$ cat src/rtl/fifo_credit_tx_pkg.sv
// Shared NoC definitions: flit-type encodings, type-field placement, credit limit.
package fifo_credit_tx_pkg;

    // The flit type occupies the top FLIT_TYPE_W bits of each flit.
    localparam int unsigned FLIT_TYPE_W = 2;

    localparam logic [FLIT_TYPE_W-1:0] FLIT_BODY      = 2'b00;
    localparam logic [FLIT_TYPE_W-1:0] FLIT_HEAD      = 2'b01;
    localparam logic [FLIT_TYPE_W-1:0] FLIT_TAIL      = 2'b10;
    localparam logic [FLIT_TYPE_W-1:0] FLIT_HEAD_TAIL = 2'b11;

    localparam int unsigned PKT_CNT_W = 8;

    typedef enum logic {
        ST_IDLE = 1'b0,
        ST_PKT  = 1'b1
    } frame_state_e;

    // Lowest bit index of the type field for a given flit width.
    function automatic int unsigned flit_type_lsb(input int unsigned data_w);
        return data_w - FLIT_TYPE_W;
    endfunction

    // Usable depth of a one-slot-empty circular FIFO with depth_w address bits.
    function automatic int unsigned max_credits(input int unsigned depth_w);
        return (32'd1 << depth_w) - 32'd1;
    endfunction

endpackage

$ cat src/rtl/fifo_credit_tx_credit.sv
// Downstream credit counter: +1 per returned slot, -1 per issued read, saturating at the maximum.
module credit_counter
    import fifo_credit_tx_pkg::*;
#(
    parameter int unsigned CNT_W = 2
) (
    input  logic             clk_i,
    input  logic             rst_i,
    input  logic             inc_i,
    input  logic             dec_i,
    output logic             sat_err_c_o,
    output logic [CNT_W-1:0] count_o
);

    localparam logic [CNT_W-1:0] MaxCnt = CNT_W'(max_credits(CNT_W));

    logic [CNT_W-1:0] count_q, count_d;

    // Next count; a return that would exceed the maximum is flagged and dropped.
    always_comb begin
        count_d     = count_q;
        sat_err_c_o = 1'b0;
        if (inc_i && !dec_i) begin
            if (count_q == MaxCnt) begin
                sat_err_c_o = 1'b1;
            end else begin
                count_d = count_q + CNT_W'(1);
            end
        end else if (dec_i && !inc_i && (count_q != '0)) begin
            count_d = count_q - CNT_W'(1);
        end
    end

    // Count register; reset restores the full credit allowance.
    always_ff @(posedge clk_i or posedge rst_i) begin
        if (rst_i) begin
            count_q <= MaxCnt;
        end else begin
            count_q <= count_d;
        end
    end

    assign count_o = count_q;

endmodule

$ cat src/rtl/fifo_credit_tx.sv
// Credit-based flit transmitter: reads the upstream FIFO while credits remain,
// forwards each flit one cycle later and checks packet framing on the way out.
module fifo_credit_tx
    import fifo_credit_tx_pkg::*;
#(
    parameter int unsigned DATA_W       = 8,
    parameter int unsigned FIFO_DEPTH_W = 2,
    parameter int unsigned ID           = 0
) (
    input  logic                    clk_i,
    input  logic                    rst_i,
    input  logic                    fifo_empty_i,
    input  logic [DATA_W-1:0]       fifo_data_i,
    output logic                    fifo_rd_en_o,
    input  logic                    credit_i,
    output logic                    flit_valid_o,
    output logic [DATA_W-1:0]       flit_data_o,
    output logic [FIFO_DEPTH_W-1:0] credits_o,
    output logic                    pkt_active_o,
    output logic [PKT_CNT_W-1:0]    pkt_cnt_o,
    output logic                    proto_err_o
);

    localparam int unsigned TypeLsb = flit_type_lsb(DATA_W);

    // Elaboration-time sanity check on the flit width; ID tags the offending instance.
    if ((DATA_W < FLIT_TYPE_W) || (ID > 32'h7FFF_FFFF)) begin : g_bad_cfg
        $error("fifo_credit_tx[%0d]: DATA_W must hold the flit type field", ID);
    end

    logic                    rd_en_c;
    logic                    sat_err_c;
    logic [FIFO_DEPTH_W-1:0] credits;
    logic                    flit_valid_q;
    logic [FLIT_TYPE_W-1:0]  flit_type;
    frame_state_e            state_q, state_d;
    logic [PKT_CNT_W-1:0]    pkt_cnt_q, pkt_cnt_d;
    logic                    proto_err_q, proto_err_d;
    logic                    frame_err;

    // Read strobe: a FIFO entry and a downstream credit must both be available.
    assign rd_en_c = !rst_i && !fifo_empty_i && (credits != '0);

    credit_counter #(
        .CNT_W(FIFO_DEPTH_W)
    ) u_credit (
        .clk_i      (clk_i),
        .rst_i      (rst_i),
        .inc_i      (credit_i),
        .dec_i      (rd_en_c),
        .sat_err_c_o(sat_err_c),
        .count_o    (credits)
    );

    // Valid follows the read by one cycle, matching the FIFO's registered read data.
    always_ff @(posedge clk_i or posedge rst_i) begin
        if (rst_i) begin
            flit_valid_q <= 1'b0;
        end else begin
            flit_valid_q <= rd_en_c;
        end
    end

    assign flit_type = fifo_data_i[TypeLsb +: FLIT_TYPE_W];

    // Framing next-state: only a valid outgoing flit advances the FSM.
    always_comb begin
        state_d   = state_q;
        pkt_cnt_d = pkt_cnt_q;
        frame_err = 1'b0;
        if (flit_valid_q) begin
            case (state_q)
                ST_IDLE: begin
                    if (flit_type == FLIT_HEAD) begin
                        state_d = ST_PKT;
                    end else if (flit_type == FLIT_HEAD_TAIL) begin
                        pkt_cnt_d = pkt_cnt_q + PKT_CNT_W'(1);
                    end else begin
                        frame_err = 1'b1;
                    end
                end
                ST_PKT: begin
                    if (flit_type == FLIT_TAIL) begin
                        state_d   = ST_IDLE;
                        pkt_cnt_d = pkt_cnt_q + PKT_CNT_W'(1);
                    end else if (flit_type != FLIT_BODY) begin
                        frame_err = 1'b1;
                    end
                end
                default: state_d = ST_IDLE;
            endcase
        end
        proto_err_d = proto_err_q | frame_err | sat_err_c;
    end

    // Framing state, packet counter and sticky error flag.
    always_ff @(posedge clk_i or posedge rst_i) begin
        if (rst_i) begin
            state_q     <= ST_IDLE;
            pkt_cnt_q   <= '0;
            proto_err_q <= 1'b0;
        end else begin
            state_q     <= state_d;
            pkt_cnt_q   <= pkt_cnt_d;
            proto_err_q <= proto_err_d;
        end
    end

    assign fifo_rd_en_o = rd_en_c;
    assign flit_valid_o = flit_valid_q;
    assign flit_data_o  = flit_valid_q ? fifo_data_i : '0;
    assign credits_o    = credits;
    assign pkt_active_o = (state_q == ST_PKT);
    assign pkt_cnt_o    = pkt_cnt_q;
    assign proto_err_o  = proto_err_q;

endmodule

$ cat config.mk
export PLATFORM = asap7
export DESIGN_NAME = fifo_credit_tx
export DESIGN_NICKNAME = d
export VERILOG_FILES = /design/src/rtl/fifo_credit_tx_pkg.sv /design/src/rtl/fifo_credit_tx_credit.sv /design/src/rtl/fifo_credit_tx.sv
export SDC_FILE = /design/constraint.sdc
export NUM_CORES = 1
export LEC_CHECK = 0
export BUFFER_PORTS_ARGS = -buffer_cell BUFx4_ASAP7_75t_R
export CORE_MARGIN = 1
export CORE_UTILIZATION = 30
export CORNER = TC
export DETAILED_ROUTE_END_ITERATION = 10
export PLACE_DENSITY = 0.59
export SLEW_MARGIN = 5
export SYNTH_ARGS = -nofsm -noshare
export SYNTH_HDL_FRONTEND = slang
export SYNTH_HIERARCHICAL = 1
export SYNTH_MINIMUM_KEEP_SIZE = 0
export SYNTH_SLANG_ARGS = --single-unit
$ cat constraint.sdc
# times in ps, capacitances in fF
create_clock -name clk_i -period 444 [get_ports clk_i]
set_input_delay 0 -clock clk_i [delete_from_list [all_inputs] [get_ports clk_i]]
set_output_delay 0 -clock clk_i [all_outputs]
set_load 1 [all_outputs]
-- After elaboration in Yosys (flattened, before gate mapping)
Cells that the tools add are included.
- logic and storage cells: 52
- memory bits (writable): 0
- memories kept: 0
- bits in latches: 0
- output and inout port bits: 22
- bits in read-only memories: 0
- input port bits: 12
- bits in registers: 13
- order comparisons: 0
- shift-type cells: 0
- equal/unequal tests: 8
- reduce and logical (&&, ||, !) cells: 14
- div/mod/pow operators: 0
- multiply operators: 0
- multiplexer cells: 19
- add/sub/neg operators: 3
- bitwise logic cells: 3
- operator list (operator ; number):
    2-to-1 mux 8 bit ; 4
    case mux 8 bit (2 select lines) ; 1
    2-to-1 mux 1 bit ; 9
    adder 8 x 1 -> 8 bit (second input constant) ; 1
    == test 2 bit (second input constant) ; 3
    2-to-1 mux 2 bit ; 3
    inequality test 2 bit (second input constant) ; 3
    nonzero test 2 bit ; 3
    logical AND 1 bit ; 5
    zero test 1 bit ; 4
    case mux 1 bit (2 select lines) ; 2
    AND reduction 4 bit ; 1
    adder 2 x 1 -> 2 bit (second input constant) ; 1
    == test 2 x 1 -> 1 bit (second input constant) ; 1
    inequality test 2 x 1 -> 1 bit (second input constant) ; 1
    OR 1 bit ; 2
    AND reduction 2 bit ; 1
    subtractor 2 x 1 -> 2 bit (second input constant) ; 1
    inverter 1 bit ; 1

-- Depth between registers and ports, before layout
Gate-level depths: netlist of the first run.
- depth in word-level cells: 7
- mapped depth: 7
- gate-level depth less buffers: 7

-- Hierarchy
Netlist of the first run, hierarchy kept.
- modules (own cells, without submodules) (module ; cells an instance ; area an instance (sq um) ; instances ; sequential area each (sq um)):
    fifo_credit_tx ; 62 ; 8.704 ; 1 ; 4.170
    credit_counter ; 18 ; 2.085 ; 1 ; 0.758

-- Worst setup path before layout of the first run
OpenSTA, ideal clock, no wires.
- kind: reg-to-reg
- start: register state_q, in the netlist pkt_active_o
- end: register pkt_cnt_q[5], in the netlist pkt_cnt_o[5]
- required time: 419.1 ps
- path slack: 188.2 ps
- data arrival time: 230.9 ps
- period minus slack after synthesis: 255.8 ps
- stages on the path, launching flop included: 6
- cells stage by stage: DFFASRHQNx1 XOR2x1 OR5x1 BUFx3 OR4x1 XNOR2x1
- word-level cells in the longest chain between the ends: 3
- RTL lines (what ; RTL line ; text):
    start, declared ; fifo_credit_tx.sv:36 ; frame_state_e state_q, state_d;
    start signal, assigned ; fifo_credit_tx.sv:103 ; state_q <= state_d;
    inverter 1 bit ; - ;
    inequality test 2 bit (no line) ; - ;
    AND reduction 4 bit (no line) ; - ;
    end signal, assigned ; fifo_credit_tx.sv:104 ; pkt_cnt_q <= pkt_cnt_d;
    end, declared ; fifo_credit_tx.sv:37 ; logic [PKT_CNT_W-1:0] pkt_cnt_q, pkt_cnt_d;
Parallel ways exist; a longest one is shown, timed or not.
A chain may end at the register's enable or synchronous reset.

-- Worst setup path in the final report of the first run
Same ends and word-level chain as after synthesis.

==> metrics.log, run 1 <==
[metrics] status: complete, no violations
[metrics] worst-path maximum fanout: 6
[metrics] slowest cell on the critical path: DFFASRHQNx1
[metrics] data required time at the worst endpoint: 468 ps
[metrics] number of nets with antenna violations after detailed routing: 0
[metrics] worst setup timing slack at the placement stage: 181.0 ps
[metrics] I/O pin count: 34
[metrics] PnR Total Power: 137.3 uW
[metrics] fraction of final layout cells with drive strength greater than 1: 50.77%
[metrics] global-route M4 utilization: 1.571%
[metrics] Clock Sinks: 13
[metrics] die boundary height: 7.996 um
[metrics] wire length of the first global-routing pass: 354 um
[metrics] setup violators final: 0
[metrics] detailed-routing iteration count for the pre-antenna-repair pass: 2
[metrics] min cycle time layout: 262.4 ps
[metrics] die area: 63.94 sq um
[metrics] end-of-flow core utilization: 48.36%
[metrics] fraction of post-synthesis cell area in the top cell type by area: 45.68%
[metrics] total of cells resized after clock tree synthesis: 0
[metrics] First DRT Iteration DRCs: 14
[metrics] highest achievable clock rate: 3811 MHz
[metrics] Post-Syn Area: 10.79 sq um
[metrics] buffers inserted during post-CTS setup optimization: 0
[metrics] floorplan row count: 21
[metrics] transition at the pin with the smallest max-transition slack: 100.7 ps
[metrics] worst ir drop on vdd: 1.537 mV
[metrics] wire length per cell after detailed routing: 1.174 um
[metrics] leading register cell type out of synthesis: DFFASRHQNx1
[metrics] gr usage total: 4.212%
[metrics] share of flip-flops with an asynchronous set or reset: 100.0%
[metrics] count of unresolved DRC violations after routing: 0
[metrics] number of vias in the routed layout: 809
[metrics] setup slack of the critical path after layout: 181.6 ps
[metrics] most numerous cell in the Yosys netlist: INVx1
[metrics] number of max-slew violations in the final report: 0
[metrics] global routing M2 resource utilization: 8.940%
[metrics] gp weighted congestion: 0.5102
[metrics] CTS buffer count: 3
[metrics] maximum cell stage delay along the critical path: 80 ps
[metrics] Post-synth top cells: 19 x INVx1, 13 x DFFASRHQNx1, 11 x AND2x2
[metrics] flip-flop and latch count after synthesis: 13
[metrics] synthesized instance count: 80
[metrics] Final Skew: 2.938 ps
[metrics] P&R area growth vs syn: 50.95%
[metrics] leakage: 12.83 nW
[metrics] endpoints failing hold: 0
[metrics] cell at the root of the clock tree: BUFx2
[metrics] routing layer with the top usage in global route: M2
[metrics] area taken by multi-input logic gates: 4.607 sq um
[metrics] port buffer count: 33
[metrics] main area contributors after synthesis: DFFASRHQNx1 46%, AND2x2 8.9%, INVx1 7.7%
[metrics] placeable core region: 33.68 sq um
[metrics] sequential cell area in the final layout: 4.928 sq um
[metrics] family with the most delay on the worst path: simple AND/OR/NAND/NOR gates
[metrics] mean instance size in the synthesized netlist: 0.1349 sq um
[metrics] cell-by-cell trace of the critical path: XOR2x1 -> OR5x1 -> OR4x1 -> XNOR2x1
[metrics] fraction of M3 tracks used by global routing: 7.505%
[metrics] warnings from Yosys: 33
[metrics] flop2flop setup slack: 182 ps
[metrics] GRT overflow: 0
[metrics] Via-to-Cell Ratio: 4.703
[metrics] drt total wl: 202 um
[metrics] TritonCTS clock tree: built
[metrics] worst-skew pair later-pin latency: 41 ps
[metrics] Max H-tree Level: 1
[metrics] category of the worst setup path capture point: flop
[metrics] starting utilization of the core area: 32.03%
[metrics] library cell occupying the most area in the post-synthesis netlist: DFFASRHQNx1
[metrics] unrepaired setup endpoints after global routing: no
[metrics] areal power density over the cells: 8430 mW/mm^2
[metrics] overall die width: 7.996 um
[metrics] Setup TNS: 0 ps
[metrics] final net count: 143
[metrics] library cells used by synthesis: 21
[metrics] proportion of synthesized chip area in sequential cells: 45.68%
[metrics] Reg clk slew, reported paths: 24 ps
[metrics] fin crit share: 59.10%
[metrics] number of global-route vias before repair: 817
[metrics] max-capacitance violation count: 0
[metrics] WS Path Type: flop to flop
[metrics] Worst Hold Class: input port to asynchronous set/reset pin
[metrics] half-perimeter wire length after detailed placement: 170.9 um
[metrics] cts hold-fix bufs: 4
[metrics] layout filler cell count: 190
[metrics] Worst EP arrival: 286 ps
[metrics] Worst setup SP type: flop
[metrics] pin count of the biggest net entering global routing: 13
[metrics] clock buffer depth: 2
[metrics] WP buf/inv: 0
[metrics] count of inserted antenna diode cells: 0
[metrics] relative max-transition margin: 68.53%
==> kinds of logic after synthesis <==
group / Yosys count / synth area share [%]
simple gates: 21 / 17.84
compound gates: 11 / 10.95
other cells: 2 / 0.8108
buf+inv: 24 / 10.81
xor+xnor: 9 / 13.92
flops: 13 / 45.68
==> per-layer routing <==
layer	share of wire, %	wire [um]	up-vias
M1	-	-	323
M7	0	0	-
M5	7.9	16	0
M2	38	76	419
M3	44	89	48
M4	9.9	20	19
M6	0	0	0
==> metrics by stage <==
stage | hold WS [ps] | instance area, sq um | cells
CTS | 2.960 | 16.29 | 172
global route | 3.815 | 16.29 | 172
floorplan | -13.97 | 11.27 | 91
detailed placement | 13.12 | 15.70 | 164
global placement | 12.82 | 15.70 | 164
finish | 2.903 | 16.29 | 172
==> layout by cell type (no fill, tap or decap) <==
| cell | synthesis | layout |
|---|---|---|
| OR4x2 | 1 | 1 |
| XOR2x1 | 1 | 1 |
| BUFx4 | 0 | 33 |
| XNOR2x2 | 5 | 5 |
| INVx2 | 3 | 3 |
| OA21x2 | 2 | 2 |
| NOR2x1 | 1 | 1 |
| OA211x2 | 2 | 2 |
| TIEHIx1 | 2 | 13 |
| OR5x1 | 1 | 1 |
| OR3x1 | 2 | 2 |
| OR4x1 | 2 | 2 |
| BUFx2 | 1 | 8 |
| DFFASRHQNx1 | 13 | 13 |
| AO21x1 | 4 | 4 |
| AO221x2 | 1 | 1 |
| XNOR2x1 | 3 | 3 |
| INVx1 | 19 | 19 |
| AND2x2 | 11 | 11 |
| OAI21x1 | 2 | 2 |
| AND3x1 | 3 | 3 |
==> path summary, 6_finish.rpt <==
path | start | end | cells past startpoint
max in group asynchronous | rst_i | u_credit/count_o[0] | 5
max | pkt_active_o | pkt_cnt_o[5] | 4
min in group clk_i | credit_i | u_credit/count_o[1] | 3
min | rst_i | pkt_cnt_o[4] | 3
min reg2reg | pkt_cnt_o[7] | pkt_cnt_o[7] | 2
max reg2reg | pkt_active_o | pkt_cnt_o[5] | 4
==> sequential cells by signal, summed over array words and instances (netlist names) <==
signal / flops
flit_valid_o: 1
proto_err_o: 1
u_credit/count_o: 2
pkt_active_o: 1
pkt_cnt_o: 8
==> where the power goes <==
| group | total [mW] | internal [mW] | switching (mW) |
|---|---|---|---|
| Sequential | 0.0580 | 0.0464 | 0.0116 |
| Combinational | 0.0592 | 0.0374 | 0.0219 |
| Clock | 0.0201 | 0.00915 | 0.0109 |
==> layout make-up <==
cell class | instances | share of cell area (%)
Sequential cell | 13 | 30.26
Tap cell | 42 | 7.520
Tie cell | 13 | 3.491
Multi-Input combinational cell | 41 | 28.29
Inverter | 22 | 6.177
Timing Repair Buffer | 37 | 22.47
Clock buffer | 4 | 1.791
==> tightest hold or removal path, cell delays in order <==
cell,delay (ps)
BUFx2,15
BUFx4,24
INVx1,42
Note: power is estimated with default switching activity, not from simulation.
==> run 2: changes to the inputs <==
--- a/config.mk
+++ b/config.mk
@@ -10,7 +10,7 @@
 export CORE_UTILIZATION = 30
 export CORNER = TC
 export DETAILED_ROUTE_END_ITERATION = 10
-export PLACE_DENSITY = 0.59
+export PLACE_DENSITY = 0.61
 export SLEW_MARGIN = 5
 export SYNTH_ARGS = -nofsm -noshare
 export SYNTH_HDL_FRONTEND = slang
==> constraint.sdc (replaced) <==
# times in ps, capacitances in fF
create_clock -name clk_i -period 230 [get_ports clk_i]
set_input_delay 0 -clock clk_i [delete_from_list [all_inputs] [get_ports clk_i]]
set_output_delay 0 -clock clk_i [all_outputs]
set_load 1 [all_outputs]
==> run 2 against run 1 <==
Against the previous run:
- setup slack worse by 190 ps
- the run now ends with negative setup slack unresolved
- largest power group unchanged
- hold slack improved by 0.39 ps
- flip-flop and latch count unchanged
==> metrics.log, run 2 (synthesis results as in run 1) <==
[metrics] Via-to-Cell Ratio: 4.562
[metrics] number of max-slew violations in the final report: 0
[metrics] overall die width: 7.996 um
[metrics] starting utilization of the core area: 32.03%
[metrics] placeable core region: 33.68 sq um
[metrics] unrepaired setup endpoints after global routing: yes
[metrics] worst-skew pair later-pin latency: 41 ps
[metrics] maximum cell stage delay along the critical path: 69 ps
[metrics] Worst setup SP type: flop
[metrics] stages on the worst setup path: 5
[metrics] Clock Sinks: 13
[metrics] M4 wirelength from detailed routing: 12 um
[metrics] violated checks: negative setup slack
[metrics] Final Skew: 2.566 ps
[metrics] CTS buffer count: 3
[metrics] Max H-tree Level: 1
[metrics] fin crit share: 101.6%
[metrics] wire length of the first global-routing pass: 374 um
[metrics] worst ir drop on vdd: 2.862 mV
[metrics] WP buf/inv: 1
[metrics] drt total wl: 217 um
[metrics] status: complete, but fails checks
[metrics] worst-path maximum fanout: 5
[metrics] final net count: 156
[metrics] fraction of final layout cells with drive strength greater than 1: 55.24%
[metrics] number of cells on the worst reg-to-reg path: 5
[metrics] worst setup timing slack at the placement stage: -10.82 ps
[metrics] number of global-route vias before repair: 893
[metrics] count of unresolved DRC violations after routing: 0
[metrics] commonest non-fill, non-tap cells in the layout: 33 x BUFx4, 19 x INVx1, 13 x DFFASRHQNx1, 13 x TIEHIx1, 13 x BUFx3
[metrics] Reg clk slew, reported paths: 23 ps
[metrics] min cycle time layout: 233.7 ps
[metrics] commonest non-fill, non-tap cell in the layout: BUFx4
[metrics] die area: 63.94 sq um
[metrics] gr usage total: 4.542%
[metrics] transition at the pin with the smallest max-transition slack: 40.18 ps
[metrics] I/O pin count: 34
[metrics] WS Path Type: flop to flop
[metrics] highest achievable clock rate: 4278 MHz
[metrics] number of vias in the routed layout: 844
[metrics] cell-by-cell trace of the critical path: XOR2x1 -> OR5x1 -> BUFx3 -> OAI21x1 -> AND2x2
[metrics] relative max-transition margin: 87.44%
[metrics] pin count of the biggest net entering global routing: 12
[metrics] slowest cell on the critical path: DFFASRHQNx1
[metrics] First DRT Iteration DRCs: 7
[metrics] PnR Total Power: 292.3 uW
[metrics] data required time at the worst endpoint: 255 ps
[metrics] cell at the root of the clock tree: BUFx2
[metrics] half-perimeter wire length after detailed placement: 190.1 um
[metrics] P&R area growth vs syn: 61.49%
[metrics] Worst EP arrival: 259 ps
[metrics] GRT overflow: 0
[metrics] setup violators final: 7
[metrics] die boundary height: 7.996 um
[metrics] TritonCTS clock tree: built
[metrics] Layout Cells excl Fill: 185
[metrics] clock buffer depth: 2
[metrics] wire length on M2: 69 um
[metrics] instance count after placement with tap cells included: 174
[metrics] endpoints failing hold: 0
[metrics] port buffer count: 33
[metrics] family with the most delay on the worst path: simple AND/OR/NAND/NOR gates
[metrics] M3 Wirelength: 114 um
[metrics] gp weighted congestion: 0.4811
[metrics] count of inserted antenna diode cells: 0
[metrics] floorplan row count: 21
[metrics] number of nets with antenna violations after detailed routing: 0
[metrics] areal power density over the cells: 16780 mW/mm^2
[metrics] max FFs per register: 8
[metrics] hold_ws: 3.288 ps
[metrics] leakage: 14.66 nW
[metrics] setup slack of the critical path after layout: -3.738 ps
[metrics] Worst Hold Class: input port to asynchronous set/reset pin
[metrics] category of the worst setup path capture point: flop
[metrics] detailed-routing iteration count for the pre-antenna-repair pass: 2
[metrics] max-capacitance violation count: 0
[metrics] wire length per cell after detailed routing: 1.173 um
==> run 2: changes by cell type in the layout (fill, tap and decap cells not counted), sizes merged <==
cell  before  now
BUF       41   54
==> run 2: final cells by class <==
cell class	instances	area, sq um
fillers	171	16.26
flip-flops and latches	13	4.928
repair buffers	50	4.797
multi-input cells	41	4.607
well taps	42	1.225
inverters	22	1.006
tie cells	13	0.5686
clock buffers	4	0.2916
==> run 2: worst register-to-register path, stage by stage (launching register included) <==
cell and delay [ps]:
DFFASRHQNx1 69, XOR2x1 30, OR5x1 62, BUFx3 27
OAI21x1 11, AND2x2 20
==> run 2: worst paths after layout <==
path	from	to	slack, ps
max	pkt_active_o	pkt_cnt_o[6]	-4
min	rst_i	flit_valid_o	3
max reg2reg	pkt_active_o	pkt_cnt_o[6]	-4
min reg2reg	pkt_cnt_o[7]	pkt_cnt_o[7]	65
max in group asynchronous	rst_i	u_credit/count_o[0]	194
min in group clk_i	fifo_data_i[7]	pkt_active_o	8
==> run 2: power by group <==
group / total [mW] / internal (mW) / switching [mW] / leakage (nW)
sequential: 0.105 / 0.0895 / 0.0155 / 2.35
combinational: 0.149 / 0.0939 / 0.0549 / 12.0
clock: 0.0385 / 0.0176 / 0.0209 / 0.273
==> run 2: metrics by stage <==
stage / instance area, sq um / setup TNS [ps] / utilization, %
after floorplan: 11.27 / -102.8 / -
after global placement: 16.58 / -18.25 / 49.22
after detailed placement: 16.58 / -27.65 / 49.22
after CTS: 17.25 / -25.86 / 51.21
after global routing: 17.42 / -50.60 / 51.73
final: 17.42 / -18.11 / 51.73
==> run 2: what timing repair did <==
action                                 in CTS  in global routing
setup endpoints to repair                   7                  7
hold buffers                                4                  0
gates resized for setup                     0                  0
endpoints found under the hold margin      14                  0
pin swaps                                   4                  4
setup buffers                               1                  2
==> run 2: metal layers <==
layer | share of wire, % | GRT usage (%) | up-vias
M1 | - | - | 349
M2 | 32 | 7.890 | 427
M3 | 53 | 9.747 | 42
M4 | 5.5 | 1.697 | 26
M5 | 9.2 | 2.962 | 0
M6 | 0 | 0 | 0
M7 | 0 | 0 | -
